**src/rtl/uart_rx_fifo_mem.sv**
```systemverilog
// Storage for the UART receive FIFO: one synchronous write port, one asynchronous read port.
// Kept separate so it can be swapped for a distributed-RAM primitive.
module uart_rx_fifo_mem #(
    parameter int DEPTH_LOG2 = 4,
    parameter int DATA_WIDTH = 8
) (
    input  logic                  clk,
    input  logic                  we,
    input  logic [DEPTH_LOG2-1:0] waddr,
    input  logic [DATA_WIDTH-1:0] wdata,
    input  logic [DEPTH_LOG2-1:0] raddr,
    output logic [DATA_WIDTH-1:0] rdata
);

    localparam int DEPTH = 1 << DEPTH_LOG2;

    // Contents are intentionally not reset; the control logic never exposes stale entries.
    logic [DATA_WIDTH-1:0] mem [DEPTH];

    always_ff @(posedge clk) begin
        if (we) begin
            mem[waddr] <= wdata;
        end
    end

    assign rdata = mem[raddr];

endmodule

```
**src/rtl/uart_rx_fifo.sv**
```systemverilog
// Receive-side byte buffer behind the UART receiver: circular FIFO with a
// first-word-fall-through valid/ready output and a sticky overrun flag.
module uart_rx_fifo #(
    parameter int DEPTH_LOG2 = 4,
    parameter int DATA_WIDTH = 8
) (
    input  logic                  clk,
    input  logic                  rst_n,
    input  logic [DATA_WIDTH-1:0] in_data,
    input  logic                  in_valid,
    output logic [DATA_WIDTH-1:0] out_data,
    output logic                  out_valid,
    input  logic                  out_ready,
    output logic [DEPTH_LOG2:0]   count,
    output logic                  full,
    output logic                  overrun,
    input  logic                  clear_overrun
);

    localparam int DEPTH = 1 << DEPTH_LOG2;
    localparam logic [DEPTH_LOG2:0] COUNT_FULL = (DEPTH_LOG2 + 1)'(DEPTH);

    logic [DEPTH_LOG2-1:0] wptr;
    logic [DEPTH_LOG2-1:0] rptr;
    logic [DEPTH_LOG2:0]   count_q;
    logic                  overrun_q;
    logic                  push;
    logic                  pop;
    logic                  drop;

    assign out_valid = (count_q != '0);
    assign full      = (count_q == COUNT_FULL);
    assign count     = count_q;
    assign overrun   = overrun_q;

    // A full FIFO that is popped this cycle still has room for the incoming byte.
    assign pop  = out_valid & out_ready;
    assign push = in_valid & (~full | pop);
    assign drop = in_valid & full & ~pop;

    uart_rx_fifo_mem #(
        .DEPTH_LOG2 (DEPTH_LOG2),
        .DATA_WIDTH (DATA_WIDTH)
    ) u_mem (
        .clk   (clk),
        .we    (push),
        .waddr (wptr),
        .wdata (in_data),
        .raddr (rptr),
        .rdata (out_data)
    );

    always_ff @(posedge clk or negedge rst_n) begin
        if (!rst_n) begin
            wptr      <= '0;
            rptr      <= '0;
            count_q   <= '0;
            overrun_q <= 1'b0;
        end else begin
            if (push) begin
                wptr <= wptr + 1'b1;
            end
            if (pop) begin
                rptr <= rptr + 1'b1;
            end
            case ({push, pop})
                2'b10:   count_q <= count_q + 1'b1;
                2'b01:   count_q <= count_q - 1'b1;
                default: count_q <= count_q;
            endcase
            // Set has priority over clear so a drop is never lost.
            if (drop) begin
                overrun_q <= 1'b1;
            end else if (clear_overrun) begin
                overrun_q <= 1'b0;
            end
        end
    end

endmodule

```
**config.mk**
```make
export PLATFORM = ihp-sg13g2
export DESIGN_NAME = uart_rx_fifo
export DESIGN_NICKNAME = d
export VERILOG_FILES = /design/src/rtl/uart_rx_fifo_mem.sv /design/src/rtl/uart_rx_fifo.sv
export SDC_FILE = /design/constraint.sdc
export NUM_CORES = 1
export LEC_CHECK = 0
export BUFFER_PORTS_ARGS = -buffer_cell sg13g2_buf_4
export CAP_MARGIN = 40
export CORE_MARGIN = 20
export CORE_UTILIZATION = 55
export DETAILED_ROUTE_END_ITERATION = 8
export PLACE_DENSITY = 0.8
export SYNTH_ARGS = -nofsm -noshare
export SYNTH_HDL_FRONTEND = slang
export SYNTH_HIERARCHICAL = 1
export SYNTH_SLANG_ARGS = --single-unit
```
**constraint.sdc**
```tcl
create_clock -name clk -period 1.1 [get_ports clk]
set_input_delay 0 -clock clk [delete_from_list [all_inputs] [get_ports clk]]
set_output_delay 0 -clock clk [all_outputs]
set_load 0.02 [all_outputs]
```
Word level (Yosys, flattened, before mapping)
Memory sizes are Yosys's and may differ from the RTL's.
Index checks and enable logic that the tools add are counted.

cells by class
  $add $sub $neg = 4
  equality and inequality tests = 3
  multiplexer cells = 5
  bitwise logic cells = 7
  reductions and logical operators = 3

operators with widths
  kind                   number
  $pmux W5 S2            1
  $add A4 B1 Y4 const B  2
  $add A5 B1 Y5 const B  1
  $eq A5 B5 Y1 const B   1
  $reduce_bool A5 Y1     1
  $sub A5 B1 Y5 const B  1
  $and A1 B1 Y1          4
  $mux W1                4
  $reduce_bool A2 Y1     2
  $eq A2 B1 Y1 const B   1
  $eq A2 B2 Y1 const B   1
  $not A1 Y1             2
  $or A1 B1 Y1           1

word-level totals
  register bits after elaboration = 14
  RAM bits = 128
  input bits = 13
  output and inout bits = 16
  logic and storage cells = 27
  memories kept = 1

memory list
  name       words  width  rd ports  clocked after memory_dff  wr ports  RTL line                source
  u_mem.mem  16     8      1         0                         1         uart_rx_fifo_mem.sv:18  logic [DATA_WIDTH-1:0] mem [DEPTH];

Longest topological paths before layout
Gate-level depths: netlist (run 1).

  depth after elaboration = 6
  gate-level depth with buffers = 7
  gate-level depth less buffers = 5

Hierarchy
The synthesis (run 1) kept the hierarchy.

modules (own cells, without submodules)
  module            instances  cells each  area each (µm²)  seq. area each (µm²)
  uart_rx_fifo_mem  1          386         10922.1          6270.6
  uart_rx_fifo      1          73          1351.7           685.8

Worst setup path before layout (run 1)
No wires, ideal clock.

  path type = flip-flop to flip-flop
  start = register count_q[2] (netlist: count[2])
  end = memory u_mem.mem[10][0]
  setup time = 0.123 ns
  arrival time = 1.156 ns
  required time = 0.977 ns
  setup slack = -0.179 ns
  cell stages (with the launch flop) = 7
  buffers on the path = 1
  period minus slack after synthesis = 1.279 ns
  path through = dfrbpq_1 > nor4_2 > a21oi_1 > nand3b_1 > nor2_1 > buf_8 > mux2_2

on the way
  word-level cells in the longest chain between the ends = 6
  elaborated cells between the ends (all ways) = 8
  classes of those cells = eq/ne (1); mux (2); bitwise (4); reduce/logical (1)

RTL lines
  item                                                RTL line                                source
  from (decl)                                         uart_rx_fifo.sv:25                      logic [DEPTH_LOG2:0] count_q;
  from (signal assigned)                              uart_rx_fifo.sv:67                      2'b10: count_q <= count_q + 1'b1;
  from (signal assigned)                              uart_rx_fifo.sv:68                      2'b01: count_q <= count_q - 1'b1;
  from (signal assigned)                              uart_rx_fifo.sv:69                      default: count_q <= count_q;
  $reduce_bool A5 Y1 or $eq A5 B5 Y1 (tied branches)  uart_rx_fifo.sv:31, uart_rx_fifo.sv:32
  $and A1 B1 Y1 or $not A1 Y1 (tied branches)         uart_rx_fifo.sv:37, uart_rx_fifo.sv:38
  $or A1 B1 Y1 *                                      uart_rx_fifo.sv:38                      assign push = in_valid & (~full | pop);
  $and A1 B1 Y1 *                                     uart_rx_fifo.sv:38
  named net push                                      uart_rx_fifo.sv:27                      logic push;
  $mux W1 *                                           uart_rx_fifo_mem.sv:21                  if (we) begin
  $mux W1 (implied by the code) *                     uart_rx_fifo_mem.sv:22                  mem[waddr] <= wdata;
  to (decl)                                           uart_rx_fifo_mem.sv:18

Mark *: on every way through the listed nets, which the timed path passes. The rest lies on a longest branch.

Worst setup path after layout (run 1)
  start = register rptr[2]
  end = output out_data[4]

on the way
  word-level cells in the longest chain between the ends = 1

RTL lines
  item                    RTL line            source
  from (decl)             uart_rx_fifo.sv:24  logic [DEPTH_LOG2-1:0] rptr;
  from (signal assigned)  uart_rx_fifo.sv:64  rptr <= rptr + 1'b1;
  $mem_v2 Z16 W8          n/a
  to (decl)               uart_rx_fifo.sv:11  output logic [DATA_WIDTH-1:0] out_data,

No other way between the ends.

==> Flow_metrics.wiki, run 1 <==
{| class="wikitable"
! Metric !! Value
|-
| Status || complete, but fails checks
|-
| Violations in the final reports || max-fanout violations, negative setup slack
|-
| Maximum number of pins on one net before global-route repair || 17
|-
| Number of global-route vias before repair || 4840
|-
| Class of the most critical setup path || register to primary output
|-
| Number of placed instances, taps included || 647
|-
| Antenna violations before repair || 0
|-
| Overall power after layout || 25.19 mW
|-
| Total number of vias || 4483
|-
| Hold WS || 0.02957 ns
|-
| Count of clock tree sinks || 142
|-
| Clk_skew || 0.007835 ns
|-
| Top post-synthesis cells by area || sg13g2_dfrbpq_1 57%, sg13g2_mux2_1 18%, sg13g2_mux4_1 9.9%
|-
| Clock latency at the later pin of the worst-skew pair || 0.37 ns
|-
| Final WS setup || -0.2979 ns
|-
| R2R setup slack || -0.16 ns
|-
| Total Wirelength || 24190 um
|-
| Final setup TNS || -10.37 ns
|-
| Crit path cell chain || buf_16 > buf_16 > mux4_1 > a22oi_1 > nand2_2 > buf_4
|-
| Reg-to-reg critical path endpoint || u_mem/mem[3][1]
|-
| Synth top area share || 56.68%
|-
| Internal power contribution || 19.36 mW
|-
| Max transition margin || 90.02%
|-
| Global Route Usage Sum || 8.910%
|-
| Leading register cell type out of synthesis || sg13g2_dfrbpq_1
|-
| R2R cell count || 8
|-
| Unrepaired setup endpoints after global routing || true
|-
| Number of synthesized register bits || 142
|-
| Die width || 189.4 um
|-
| Cell type of the slowest stage on the worst timing path || sg13g2_mux4_1
|-
| Critical register-to-register path startpoint || count[4]
|-
| Drt pass-1 iters || 4
|-
| Slew at the pin with the worst max-slew slack || 0.2503 ns
|-
| Part of the power in combinational logic || 29.5%
|-
| Switching Power || 5.822 mW
|-
| Syn Inst Count || 459
|-
| Routed len/inst || 32.87 um
|-
| Longest Clk Path Bufs || 3
|-
| IR drop worst, VDD || 8.111 mV
|-
| Clock transition at the registers of the reported paths || 0.03 ns
|-
| Portion of total power attributed to the clock network || 24.8%
|-
| Leading cell types in the layout, fill and taps excluded || 135 x sg13g2_dfrbpq_1, 128 x sg13g2_tiehi, 123 x sg13g2_mux2_1
|-
| Number of hold violations in the final report || 0
|-
| Endpoint type of the worst setup path || primary output
|-
| Most frequent cell on the critical path || sg13g2_buf_16
|-
| Fraction of final layout cells sized beyond drive strength 1 || 23.10%
|-
| Data required time of the worst path || 1.10 ns
|-
| Final setup fails || 116
|-
| Ratio of total power to cell area || 1549 nW/um2
|-
| Area enclosed by the die boundary || 35870 um2
|-
| Final period demand of the worst path || 1.398 ns
|-
| Unique cell type count in the Yosys netlist || 31
|-
| Cell type with the highest aggregate area in the netlist || sg13g2_dfrbpq_1
|-
| Drt via density || 6.091
|-
| GRT overflow || 0
|-
| Root buf cell || sg13g2_buf_8
|-
| Kind of launch point of the worst setup path || register
|-
| Slew Viols, Final || 0
|-
| Sequential Power Share || 45.7%
|-
| Number of remaining DRC errors || 0
|-
| Worst hold path type || input pin to register
|-
| Most common cell after layout, fill and taps aside || sg13g2_dfrbpq_1
|-
| Number of maximum-capacitance constraint violations || 0
|-
| Global-route wire length before repair || 35960 um
|-
| Initial Util || 57.43%
|-
| Layout net count || 737
|-
| CTS tree || built
|-
| Post-DP HPWL || 14910 um
|-
| Post-synth design cell area || 12270 um2
|-
| Max-fanout violation count || 1
|-
| Achievable clock frequency || 0.7154 GHz
|-
| Layout Area Growth over Synthesis || 32.48%
|-
| Destination of the worst hold path || u_mem/mem[6][2]
|-
| Initial DRC count || 258
|-
| Worst EP arrival || 1.40 ns
|-
| Floorplan die height || 189.4 um
|-
| Final cycle utilization of the critical path || 127.1%
|-
| Depth of the worst hold-timing path || 3
|-
| Diodes inserted || 0
|-
| Floorplan Core Area || 21370 um2
|-
| Maximum fanout encountered on the critical timing path || 7
|-
| Number of tap cells inserted || 0
|-
| Count of pins on the block boundary || 29
|-
| Crit path largest cell delay || 0.23 ns
|-
| Number of nets still failing antenna checks after routing || 0
|-
| Cell leakage power || 493.5 nW
|-
| Number of H-tree branching levels || 5
|-
| Num rows || 38
|-
| Number of clock buffers inserted by TritonCTS || 49
|-
| Share of the yosys chip area belonging to registers || 56.68%
|-
| Avg Cell Area, Syn || 26.74 um2
|-
| Hold_sp || in_data[2]
|-
| Global placement routability congestion || 0.5023
|-
| Non-filler instance count after layout || 736
|-
| Syn. warnings || 4
|-
| Switching part of the total || 23.11%
|-
| # port buffers || 28
|}
[worst max-delay path, delay by kind of cell, from the launching register on]
kind / cells / cell delay, ns
DFF: 1 / 0.20
muxes: 1 / 0.23
buffers and inverters: 3 / 0.27
and+or+nand+nor: 1 / 0.11
AOI/OAI and AO/OA: 1 / 0.21
[synthesized netlist by cell type, drive strengths merged, types with 4 or more instances]
cell type,number
nor3,8
nand2b,5
o21ai,4
buf,49
nor2,12
nor2b,5
a22oi,16
a21oi,5
mux2,131
nand3,6
xnor2,7
dfrbpq,142
nand2,14
inv,4
mux4,32
[cell type report]
class / count / area, um2
Timing Repair Buffer: 136 / 2032
Tie cell: 128 / 929.0
Clock inverter: 14 / 76.20
Inverter: 4 / 21.77
Fill cell: 725 / 5113
Clock buffer: 49 / 1504
Multi-Input combinational cell: 263 / 4728
Sequential cell: 142 / 6969
[worst max-delay path by stage]
stage          startpoint                to  slack (ns)  cells past startpoint
5_1_grt           rptr[2]       out_data[4]       -0.33                      6
3_3_place_gp     count[4]   u_mem/mem[3][1]       -0.12                      7
6_report          rptr[2]       out_data[4]       -0.30                      6
3_5_place_dp     count[4]   u_mem/mem[7][4]       -0.19                      7
2_1_floorplan    count[1]  u_mem/mem[14][0]       -0.05                      7
4_1_cts           rptr[2]       out_data[1]       -0.26                      6
[flip-flops by register name (all words and copies together) (netlist names)]
register	cells
overrun	1
rptr	4
wptr	4
u_mem/mem	128
count	5
[stage by stage]
stage	util (%)	area, um2	setup WS (ns)
6_report	76.08	16260	-0.2979
5_1_grt	76.08	16260	-0.3277
4_1_cts	75.42	16120	-0.2628
3_5_place_dp	65.08	13910	-0.1889
3_3_place_gp	65.08	13910	-0.1213
2_1_floorplan	-	13210	-0.05257
[layer usage]
| metal | wire [um] | GRT usage (%) | vias to the layer above |
|---|---|---|---|
| Metal5 | 0 | 0 | - |
| Metal4 | 1296 | 0.4462 | 0 |
| Metal3 | 9487 | 12.76 | 140 |
| Metal2 | 13410 | 23.77 | 2102 |
| Metal1 | - | - | 2241 |
[power groups by stage]
stage	registers [mW]	logic [mW]	clock network (mW)
after floorplan	11.2	4.74	0
after global placement	11.3	6.33	0
after detailed placement	11.4	6.46	0
after CTS	11.4	7.13	6.22
after global routing	11.7	7.84	6.50
final	11.5	7.44	6.23
[logic make-up (layout without fill, tap and decap cells)]
kind of cell,after synthesis,count (layout),share of synthesized area [%]
muxes,163,163,29.42
DFF,142,142,56.68
and+or+nand+nor,64,64,4.937
buffers and inverters,53,203,5.529
AOI/OAI and AO/OA,26,26,2.198
xor gates and xnor gates,10,10,1.183
other,1,128,0.05913
[timing repair]
item	in CTS	in global routing
hold endpoints to repair	64	0
pin swaps	14	12
gates resized for setup	45	15
cloned	0	0
endpoints found under the setup margin	124	140
hold buffers	11	0
setup buffers	11	4
(Power assumes the default switching activity.)
==> inputs of run 2 (changes only) <==
--- a/config.mk
+++ b/config.mk
@@ -13,5 +13,4 @@
 export PLACE_DENSITY = 0.8
 export SYNTH_ARGS = -nofsm -noshare
 export SYNTH_HDL_FRONTEND = slang
-export SYNTH_HIERARCHICAL = 1
 export SYNTH_SLANG_ARGS = --single-unit
==> run 2 against run 1 <==
Net effect:
- the run still ends with max-fanout violations, negative setup slack unresolved
- critical path depth unchanged
- fmax up 4.6%
- synthesized cell count is 3.3% higher
- die area down 0.16%
- register-to-register slack better by 0.05 ns
- combinational power fell by 2.8%
- clock skew down 0.0020 ns
- global-route usage shrank 0.60 points
- sequential cell count unchanged
- clock-buffer cell count is the same
- clock power is essentially flat
- critical path type unchanged
- highest routed layer unchanged
==> Flow_metrics.wiki, run 2 <==
{| class="wikitable"
! Metric !! Value
|-
| Maximum fanout encountered on the critical timing path || 8 (was 7)
|-
| Most congested layer reported by global routing || Metal2 (unchanged)
|-
| Leading cell types in the layout, fill and taps excluded || 136 x sg13g2_dfrbpq_1, 131 x sg13g2_mux2_1, 128 x sg13g2_tiehi (was 135 x sg13g2_dfrbpq_1, 128 x sg13g2_tiehi, 123 x sg13g2_mux2_1)
|-
| Number of tap cells inserted || 0 (unchanged)
|-
| Layout net count || 748 (was 737)
|-
| Initial Util || 57.31% (was 57.43%)
|-
| Total number of vias || 4382 (was 4483)
|-
| Slew Viols, Final || 0 (unchanged)
|-
| Drt pass-1 iters || 4 (unchanged)
|-
| Floorplan die height || 189.2 um (was 189.4 um)
|-
| Layout Area Growth over Synthesis || 32.69% (was 32.48%)
|-
| Leading register cell type out of synthesis || sg13g2_dfrbpq_1 (unchanged)
|-
| Most frequent cell on the critical path || sg13g2_buf_8 (was sg13g2_buf_16)
|-
| Crit path cell chain || buf_8 > buf_8 > mux4_1 > a22oi_1 > nand2_1 > buf_4 (was buf_16 > buf_16 > mux4_1 > a22oi_1 > nand2_2 > buf_4)
|-
| Library cell with the highest instance count after synthesis || sg13g2_dfrbpq_1 (unchanged)
|-
| # port buffers || 28 (unchanged)
|-
| Largest Register || u_mem.mem (was u_mem/mem)
|-
| Achievable clock frequency || 0.7479 GHz (was 0.7154 GHz)
|-
| Kind of launch point of the worst setup path || register (unchanged)
|-
| CTS tree || built (unchanged)
|-
| Global-route wire length before repair || 33410 um (was 35960 um)
|-
| Number of clock buffers inserted by TritonCTS || 49 (unchanged)
|-
| Longest Clk Path Bufs || 3 (unchanged)
|-
| Reg-to-reg critical path endpoint || u_mem.mem[5][0] (was u_mem/mem[3][1])
|-
| Final setup TNS || -7.826 ns (was -10.37 ns)
|-
| Routed len/inst || 30.14 um (was 32.87 um)
|-
| Antenna violations before repair || 0 (unchanged)
|-
| Clock transition at the registers of the reported paths || 0.03 ns (about the same)
|-
| Critical register-to-register path startpoint || count[0] (was count[4])
|-
| Drt via density || 5.866 (was 6.091)
|-
| Total Wirelength || 22520 um (was 24190 um)
|-
| Post-DP HPWL || 14900 um (was 14910 um)
|-
| Most common cell after layout, fill and taps aside || sg13g2_dfrbpq_1 (unchanged)
|-
| Number of remaining DRC errors || 0 (unchanged)
|-
| Diodes inserted || 0 (unchanged)
|-
| Max-fanout violation count || 1 (unchanged)
|-
| Slew at the pin with the worst max-slew slack || 0.2449 ns (was 0.2503 ns)
|-
| Global placement routability congestion || 0.4780 (was 0.5023)
|-
| Final cycle utilization of the critical path || 121.5% (was 127.1%)
|-
| Hold WS || 0.1752 ns (was 0.02957 ns)
|-
| Hold_sp || clear_overrun (was in_data[2])
|-
| Floorplan Core Area || 21370 um2 (unchanged)
|-
| Clock latency at the later pin of the worst-skew pair || 0.37 ns (about the same)
|-
| Cell type with the highest aggregate area in the netlist || sg13g2_dfrbpq_1 (unchanged)
|-
| Violations in the final reports || max-fanout violations, negative setup slack (unchanged)
|-
| Number of hold violations in the final report || 0 (unchanged)
|-
| Status || complete, but fails checks (unchanged)
|-
| Avg Cell Area, Syn || 25.84 um2 (was 26.74 um2)
|-
| Die width || 189.2 um (was 189.4 um)
|-
| Ratio of total power to cell area || 1523 nW/um2 (was 1549 nW/um2)
|-
| Final WS setup || -0.2370 ns (was -0.2979 ns)
|-
| Pre-CTS WS || -0.03476 ns (was -0.1889 ns)
|-
| Share of the yosys chip area belonging to registers || 56.79% (was 56.68%)
|-
| Num rows || 38 (unchanged)
|-
| Metal3 demand-to-capacity share in global routing || 13.16% (was 12.76%)
|-
| Cell type of the slowest stage on the worst timing path || sg13g2_mux4_1 (unchanged)
|-
| Count of pins on the block boundary || 29 (unchanged)
|-
| Synth top area share || 56.79% (was 56.68%)
|-
| Number of maximum-capacitance constraint violations || 0 (unchanged)
|-
| Destination of the worst hold path || overrun (was u_mem/mem[6][2])
|-
| Initial DRC count || 230 (was 258)
|-
| Syn Inst Count || 474 (was 459)
|-
| Number of H-tree branching levels || 5 (unchanged)
|-
| Unrepaired setup endpoints after global routing || true (unchanged)
|-
| GRT Metal4 Usage || 0.2726% (was 0.4462%)
|-
| Area enclosed by the die boundary || 35810 um2 (was 35870 um2)
|-
| R2R cell count || 7 (was 8)
|-
| Max transition margin || 90.23% (was 90.02%)
|-
| Number of synthesized register bits || 142 (unchanged)
|-
| GRT overflow || 0 (unchanged)
|-
| Endpoint type of the worst setup path || primary output (unchanged)
|-
| Global Route Usage Sum || 8.310% (was 8.910%)
|-
| Data required time of the worst path || 1.10 ns (about the same)
|-
| R2R setup slack || -0.11 ns (was -0.16 ns)
|-
| IR drop worst, VDD || 15.49 mV (was 8.111 mV)
|-
| Cell leakage power || 483.7 nW (was 493.5 nW)
|-
| Most numerous cell types in the synthesized netlist || 142 x sg13g2_dfrbpq_1, 131 x sg13g2_mux2_1, 31 x sg13g2_buf_1 (was 142 x sg13g2_dfrbpq_1, 123 x sg13g2_mux2_1, 32 x sg13g2_mux4_1)
|-
| Final period demand of the worst path || 1.337 ns (was 1.398 ns)
|-
| Unique cell type count in the Yosys netlist || 32 (was 31)
|-
| Worst hold path type || input pin to register (unchanged)
|-
| Flip-flop count of the largest register, all copies and words added || 128 (unchanged)
|-
| Metal2 track demand over resource || 20.68% (was 23.77%)
|-
| Final setup fails || 136 (was 116)
|-
| Syn. warnings || 1 (was 4)
|-
| Top post-synthesis cells by area || sg13g2_dfrbpq_1 57%, sg13g2_mux2_1 19%, sg13g2_mux4_1 9.3% (was sg13g2_dfrbpq_1 57%, sg13g2_mux2_1 18%, sg13g2_mux4_1 9.9%)
|-
| Crit path largest cell delay || 0.26 ns (was 0.23 ns)
|-
| Number of nets still failing antenna checks after routing || 0 (unchanged)
|-
| Count of clock tree sinks || 142 (unchanged)
|-
| Worst EP arrival || 1.34 ns (was 1.40 ns)
|-
| Depth of the worst hold-timing path || 3 (unchanged)
|-
| Class of the most critical setup path || register to primary output (unchanged)
|-
| Root buf cell || sg13g2_buf_8 (unchanged)
|-
| Post-synth design cell area || 12250 um2 (was 12270 um2)
|-
| Clk_skew || 0.005828 ns (was 0.007835 ns)
|-
| Maximum number of pins on one net before global-route repair || 17 (unchanged)
|-
| Number of global-route vias before repair || 4683 (was 4840)
|-
| Fraction of final layout cells sized beyond drive strength 1 || 20.75% (was 23.10%)
|}
-- run 2: cell count changes in the layout (fill, tap and decap cells not counted), moves of 6 or more --
cell / previous run / this run
sg13g2_buf_4: 35 / 29
sg13g2_mux2_1: 123 / 131
sg13g2_mux2_2: 8 / 0
sg13g2_nor2_2: 10 / 2
sg13g2_nor3_2: 6 / 0
-- run 2: worst max-delay path by stage --
| stage | startpoint | to | slack (ns) | cells after the start |
|---|---|---|---|---|
| finish | rptr[0] | out_data[0] | -0.24 | 6 |
| global route | rptr[0] | out_data[0] | -0.31 | 6 |
| CTS | rptr[0] | out_data[2] | -0.26 | 6 |
| detailed placement | count[2] | u_mem.mem[2][7] | -0.03 | 6 |
| global placement | count[0] | u_mem.mem[1][0] | -0.01 | 5 |
| floorplan | count[0] | u_mem.mem[12][0] | -0.14 | 7 |
-- run 2: critical path, delay by kind of cell, from the launching register on --
family / cells / cell delay (ns)
AO/OA/AOI/OAI: 1 / 0.11
buffers and inverters: 3 / 0.31
flip-flops: 1 / 0.19
multiplexers: 1 / 0.26
AND/OR/NAND/NOR: 1 / 0.09
-- run 2: where the power goes --
| part | internal (mW) | total (mW) | switching, mW |
|---|---|---|---|
| clock network | 4.34 | 6.20 | 1.85 |
| logic | 4.40 | 7.23 | 2.83 |
| registers | 10.4 | 11.3 | 0.965 |
-- run 2: cells by family (layout without fill, tap and decap cells) --
kind of cell,Yosys count,count (layout),synth area share (%)
other,1,128,0.05925
buffers and inverters,64,210,5.244
xor gates and xnor gates,11,11,1.304
and+or+nand+nor,58,58,4.607
AOI/OAI and AO/OA,37,37,3.254
muxes,161,161,28.74
DFF,142,142,56.79
-- run 2: layer usage --
| metal | wire length [um] | vias to the layer above | part of all wire [%] |
|---|---|---|---|
| Metal5 | 0 | - | 0 |
| Metal4 | 664 | 0 | 2.9 |
| Metal3 | 9379 | 75 | 42 |
| Metal2 | 12470 | 2019 | 55 |
| Metal1 | - | 2288 | - |
-- run 2: what timing repair did --
action | in CTS | in global routing
setup buffers | 7 | 15
gates resized for setup | 38 | 24
setup endpoints to repair | 135 | 141
hold endpoints to repair | 87 | 0
pin swaps | 8 | 15
hold buffers | 12 | 0
gates cloned | 0 | 0
-- run 2: layout make-up --
cell class              instances  area, um2
flip-flops and latches        142       6967
clock inverters                14      76.20
inverters                      11      63.50
fillers                       754       5120
tie cells                     128      929.0
multi-input cells             267       4743
repair buffers                136       1970
clock buffers                  49       1504
-- run 2: metrics by stage --
step | cell area (um2) | util [%] | std cells | total power [mW]
2_1_floorplan | 13190 | - | 601 | 15.60
5_1_grt | 16250 | 76.04 | 747 | 25.64
3_5_place_dp | 13930 | 65.16 | 652 | 17.69
4_1_cts | 16030 | 74.99 | 734 | 24.54
3_3_place_gp | 13930 | 65.16 | 652 | 17.45
6_report | 16250 | 76.04 | 747 | 24.76
==> inputs of run 3 (changes only) <==
--- a/config.mk
+++ b/config.mk
@@ -7,10 +7,11 @@
 export LEC_CHECK = 0
 export BUFFER_PORTS_ARGS = -buffer_cell sg13g2_buf_4
 export CAP_MARGIN = 40
-export CORE_MARGIN = 20
-export CORE_UTILIZATION = 55
+export CORE_MARGIN = 30
+export CORE_UTILIZATION = 56
+export CTS_BUF_LIST = sg13g2_buf_8
 export DETAILED_ROUTE_END_ITERATION = 8
-export PLACE_DENSITY = 0.8
+export PLACE_DENSITY = 0.82
 export SYNTH_ARGS = -nofsm -noshare
 export SYNTH_HDL_FRONTEND = slang
 export SYNTH_SLANG_ARGS = --single-unit
==> run 3 against run 2 <==
Net effect:
- the flow still finishes with violations (max-fanout violations, negative setup slack)
- critical path depth unchanged
- critical path type unchanged
- worst hold slack lost 0.11 ns
- clock-buffer cell count unchanged
==> Flow_metrics.wiki, run 3 (synthesized netlist as in run 2, its figures left out) <==
{| class="wikitable"
! Metric !! Value
|-
| Status || complete, but fails checks (unchanged)
|-
| Violations in the final reports || max-fanout violations, negative setup slack (unchanged)
|-
| Count of pins on the block boundary || 29 (unchanged)
|-
| Cell leakage power || 522.6 nW (was 483.7 nW)
|-
| Count of clock tree sinks || 142 (unchanged)
|-
| Worst EP arrival || 1.28 ns (was 1.34 ns)
|-
| Flip-flop count of the largest register, all copies and words added || 128 (unchanged)
|-
| Floorplan Core Area || 21720 um2 (was 21370 um2)
|-
| Number of clock buffers inserted by TritonCTS || 49 (unchanged)
|-
| Layout net count || 747 (was 748)
|-
| Layout Area Growth over Synthesis || 29.20% (was 32.69%)
|-
| Fraction of final layout cells sized beyond drive strength 1 || 21.45% (was 20.75%)
|-
| Area of placed instances || 13930 um2 (about the same)
|-
| Clk_skew || 0.006452 ns (was 0.005828 ns)
|-
| Post-DP HPWL || 15590 um (was 14900 um)
|-
| Clock transition at the registers of the reported paths || 0.03 ns (about the same)
|-
| Max transition margin || 87.14% (was 90.23%)
|-
| IR drop worst, VDD || 13.53 mV (was 15.49 mV)
|-
| Initial Util || 56.39% (was 57.31%)
|-
| Data required time of the worst path || 1.10 ns (about the same)
|-
| Final setup TNS || -4.088 ns (was -7.826 ns)
|-
| Floorplan die height || 207.9 um (was 189.2 um)
|-
| CTS tree || built (unchanged)
|-
| Slew at the pin with the worst max-slew slack || 0.3225 ns (was 0.2449 ns)
|-
| Class of the most critical setup path || register to primary output (unchanged)
|-
| Endpoint type of the worst setup path || primary output (unchanged)
|-
| Fillcell total || 806 (was 754)
|-
| Overall power after layout || 23.23 mW (was 24.76 mW)
|-
| Multi-input combinational cell area || 4743 um2 (unchanged)
|-
| Initial DRC count || 246 (was 230)
|-
| Wire length the detailed router placed on Metal2 || 12490 um (was 12470 um)
|-
| Num rows || 39 (was 38)
|-
| Final period demand of the worst path || 1.277 ns (was 1.337 ns)
|-
| Pre-CTS WS || -0.1518 ns (was -0.03476 ns)
|-
| # port buffers || 28 (unchanged)
|-
| Routed wire length on Metal4 || 731 um (was 664 um)
|-
| Max-fanout violation count || 1 (unchanged)
|-
| Largest Register || u_mem.mem (unchanged)
|-
| Unrepaired setup endpoints after global routing || true (unchanged)
|-
| Global-route wire length before repair || 33580 um (was 33410 um)
|-
| Worst hold path type || input pin to register (unchanged)
|-
| Number of H-tree branching levels || 5 (unchanged)
|-
| GRT overflow || 0 (unchanged)
|-
| Die width || 207.9 um (was 189.2 um)
|-
| Drt pass-1 iters || 4 (unchanged)
|-
| Final cycle utilization of the critical path || 116.1% (was 121.5%)
|-
| Ratio of total power to cell area || 1468 nW/um2 (was 1523 nW/um2)
|-
| Maximum number of pins on one net before global-route repair || 17 (unchanged)
|-
| Clock latency at the later pin of the worst-skew pair || 0.30 ns (was 0.37 ns)
|-
| Kind of launch point of the worst setup path || register (unchanged)
|-
| Root buf cell || sg13g2_buf_8 (unchanged)
|-
| Diodes inserted || 0 (unchanged)
|-
| Area enclosed by the die boundary || 43220 um2 (was 35810 um2)
|-
| Total Wirelength || 22330 um (was 22520 um)
|-
| Longest Clk Path Bufs || 3 (unchanged)
|-
| Global placement routability congestion || 0.4684 (was 0.4780)
|-
| Finished Cell Area || 15830 um2 (was 16250 um2)
|-
| Number of tap cells inserted || 0 (unchanged)
|-
| Number of remaining DRC errors || 0 (unchanged)
|-
| Maximum fanout encountered on the critical timing path || 8 (unchanged)
|-
| Antenna violations before repair || 0 (unchanged)
|-
| Number of hold violations in the final report || 0 (unchanged)
|-
| Routed len/inst || 29.93 um (was 30.14 um)
|-
| Hold WS || 0.06716 ns (was 0.1752 ns)
|-
| Number of nets still failing antenna checks after routing || 0 (unchanged)
|-
| Global Route Usage Sum || 6.860% (was 8.310%)
|-
| Leading cell types in the layout, fill and taps excluded || 136 x sg13g2_dfrbpq_1, 131 x sg13g2_mux2_1, 128 x sg13g2_tiehi (unchanged)
|-
| Most common cell after layout, fill and taps aside || sg13g2_dfrbpq_1 (unchanged)
|-
| Total number of vias || 4464 (was 4382)
|-
| Slew Viols, Final || 0 (unchanged)
|-
| Number of maximum-capacitance constraint violations || 0 (unchanged)
|-
| Final WS setup || -0.1769 ns (was -0.2370 ns)
|-
| Sequential cell area in the final layout || 6967 um2 (unchanged)
|-
| Achievable clock frequency || 0.7831 GHz (was 0.7479 GHz)
|-
| Drt via density || 5.984 (was 5.866)
|-
| Total Metal3 wirelength after detailed routing || 9104 um (was 9379 um)
|-
| Final setup fails || 108 (was 136)
|-
| Number of global-route vias before repair || 4701 (was 4683)
|}
==> run 3: cell types whose count changed in the layout (fill, tap and decap cells not counted), sizes merged <==
cell / delta
dlygate4sd3: -2
buf: +1
==> run 3: report_power, final <==
part / internal (mW) / switching, mW
clock network: 3.29 / 1.69
logic: 4.18 / 2.75
registers: 10.4 / 0.958
==> run 3: per-stage QoR <==
stage / utilization, % / instances
floorplan: - / 601
global placement: 64.13 / 658
detailed placement: 64.13 / 658
CTS: 71.75 / 740
global route: 72.85 / 746
finish: 72.85 / 746
==> run 3: area by class of cell <==
cell class	count	share of cell area, %
clock buffers	49	7.303
tie cells	128	5.870
repair buffers	135	11.97
clock inverters	14	0.4815
inverters	11	0.3784
multi-input cells	267	29.97
flip-flops and latches	142	44.03
==> run 3: critical path, cell delays in order, from the launching register on <==
cell and delay, ns:
sg13g2_dfrbpq_2 0.22, sg13g2_buf_16 0.10, sg13g2_buf_8 0.08, sg13g2_mux4_1 0.24
sg13g2_a22oi_1 0.13, sg13g2_nand2_1 0.09, sg13g2_buf_4 0.10
==> run 3: path summary, 6_finish.rpt <==
check	start	end	slack, ns	depth (start not counted)
hold reg to reg	overrun	overrun	0.29	2
max in group asynchronous	rst_n	rptr[1]	0.54	3
min in group asynchronous	rst_n	count[4]	0.28	2
setup / recovery	rptr[0]	out_data[4]	-0.18	6
setup reg to reg	wptr[1]	u_mem.mem[13][7]	-0.07	7
hold / removal	in_valid	overrun	0.07	4
==> run 3: timing repair <==
action	in CTS	in global routing
resized for setup	31	28
hold buffers	10	0
setup endpoints to repair	125	147
setup buffers	9	8
pin swaps	11	12
endpoints found under the hold margin	24	0
==> run 3: layer usage <==
metal | GRT usage [%] | vias to the layer above | part of all wire, %
Metal4 | 0.3917 | 0 | 3.3
Metal3 | 10.22 | 89 | 41
Metal1 | - | 2281 | -
Metal5 | 0 | - | 0
Metal2 | 17.69 | 2094 | 56
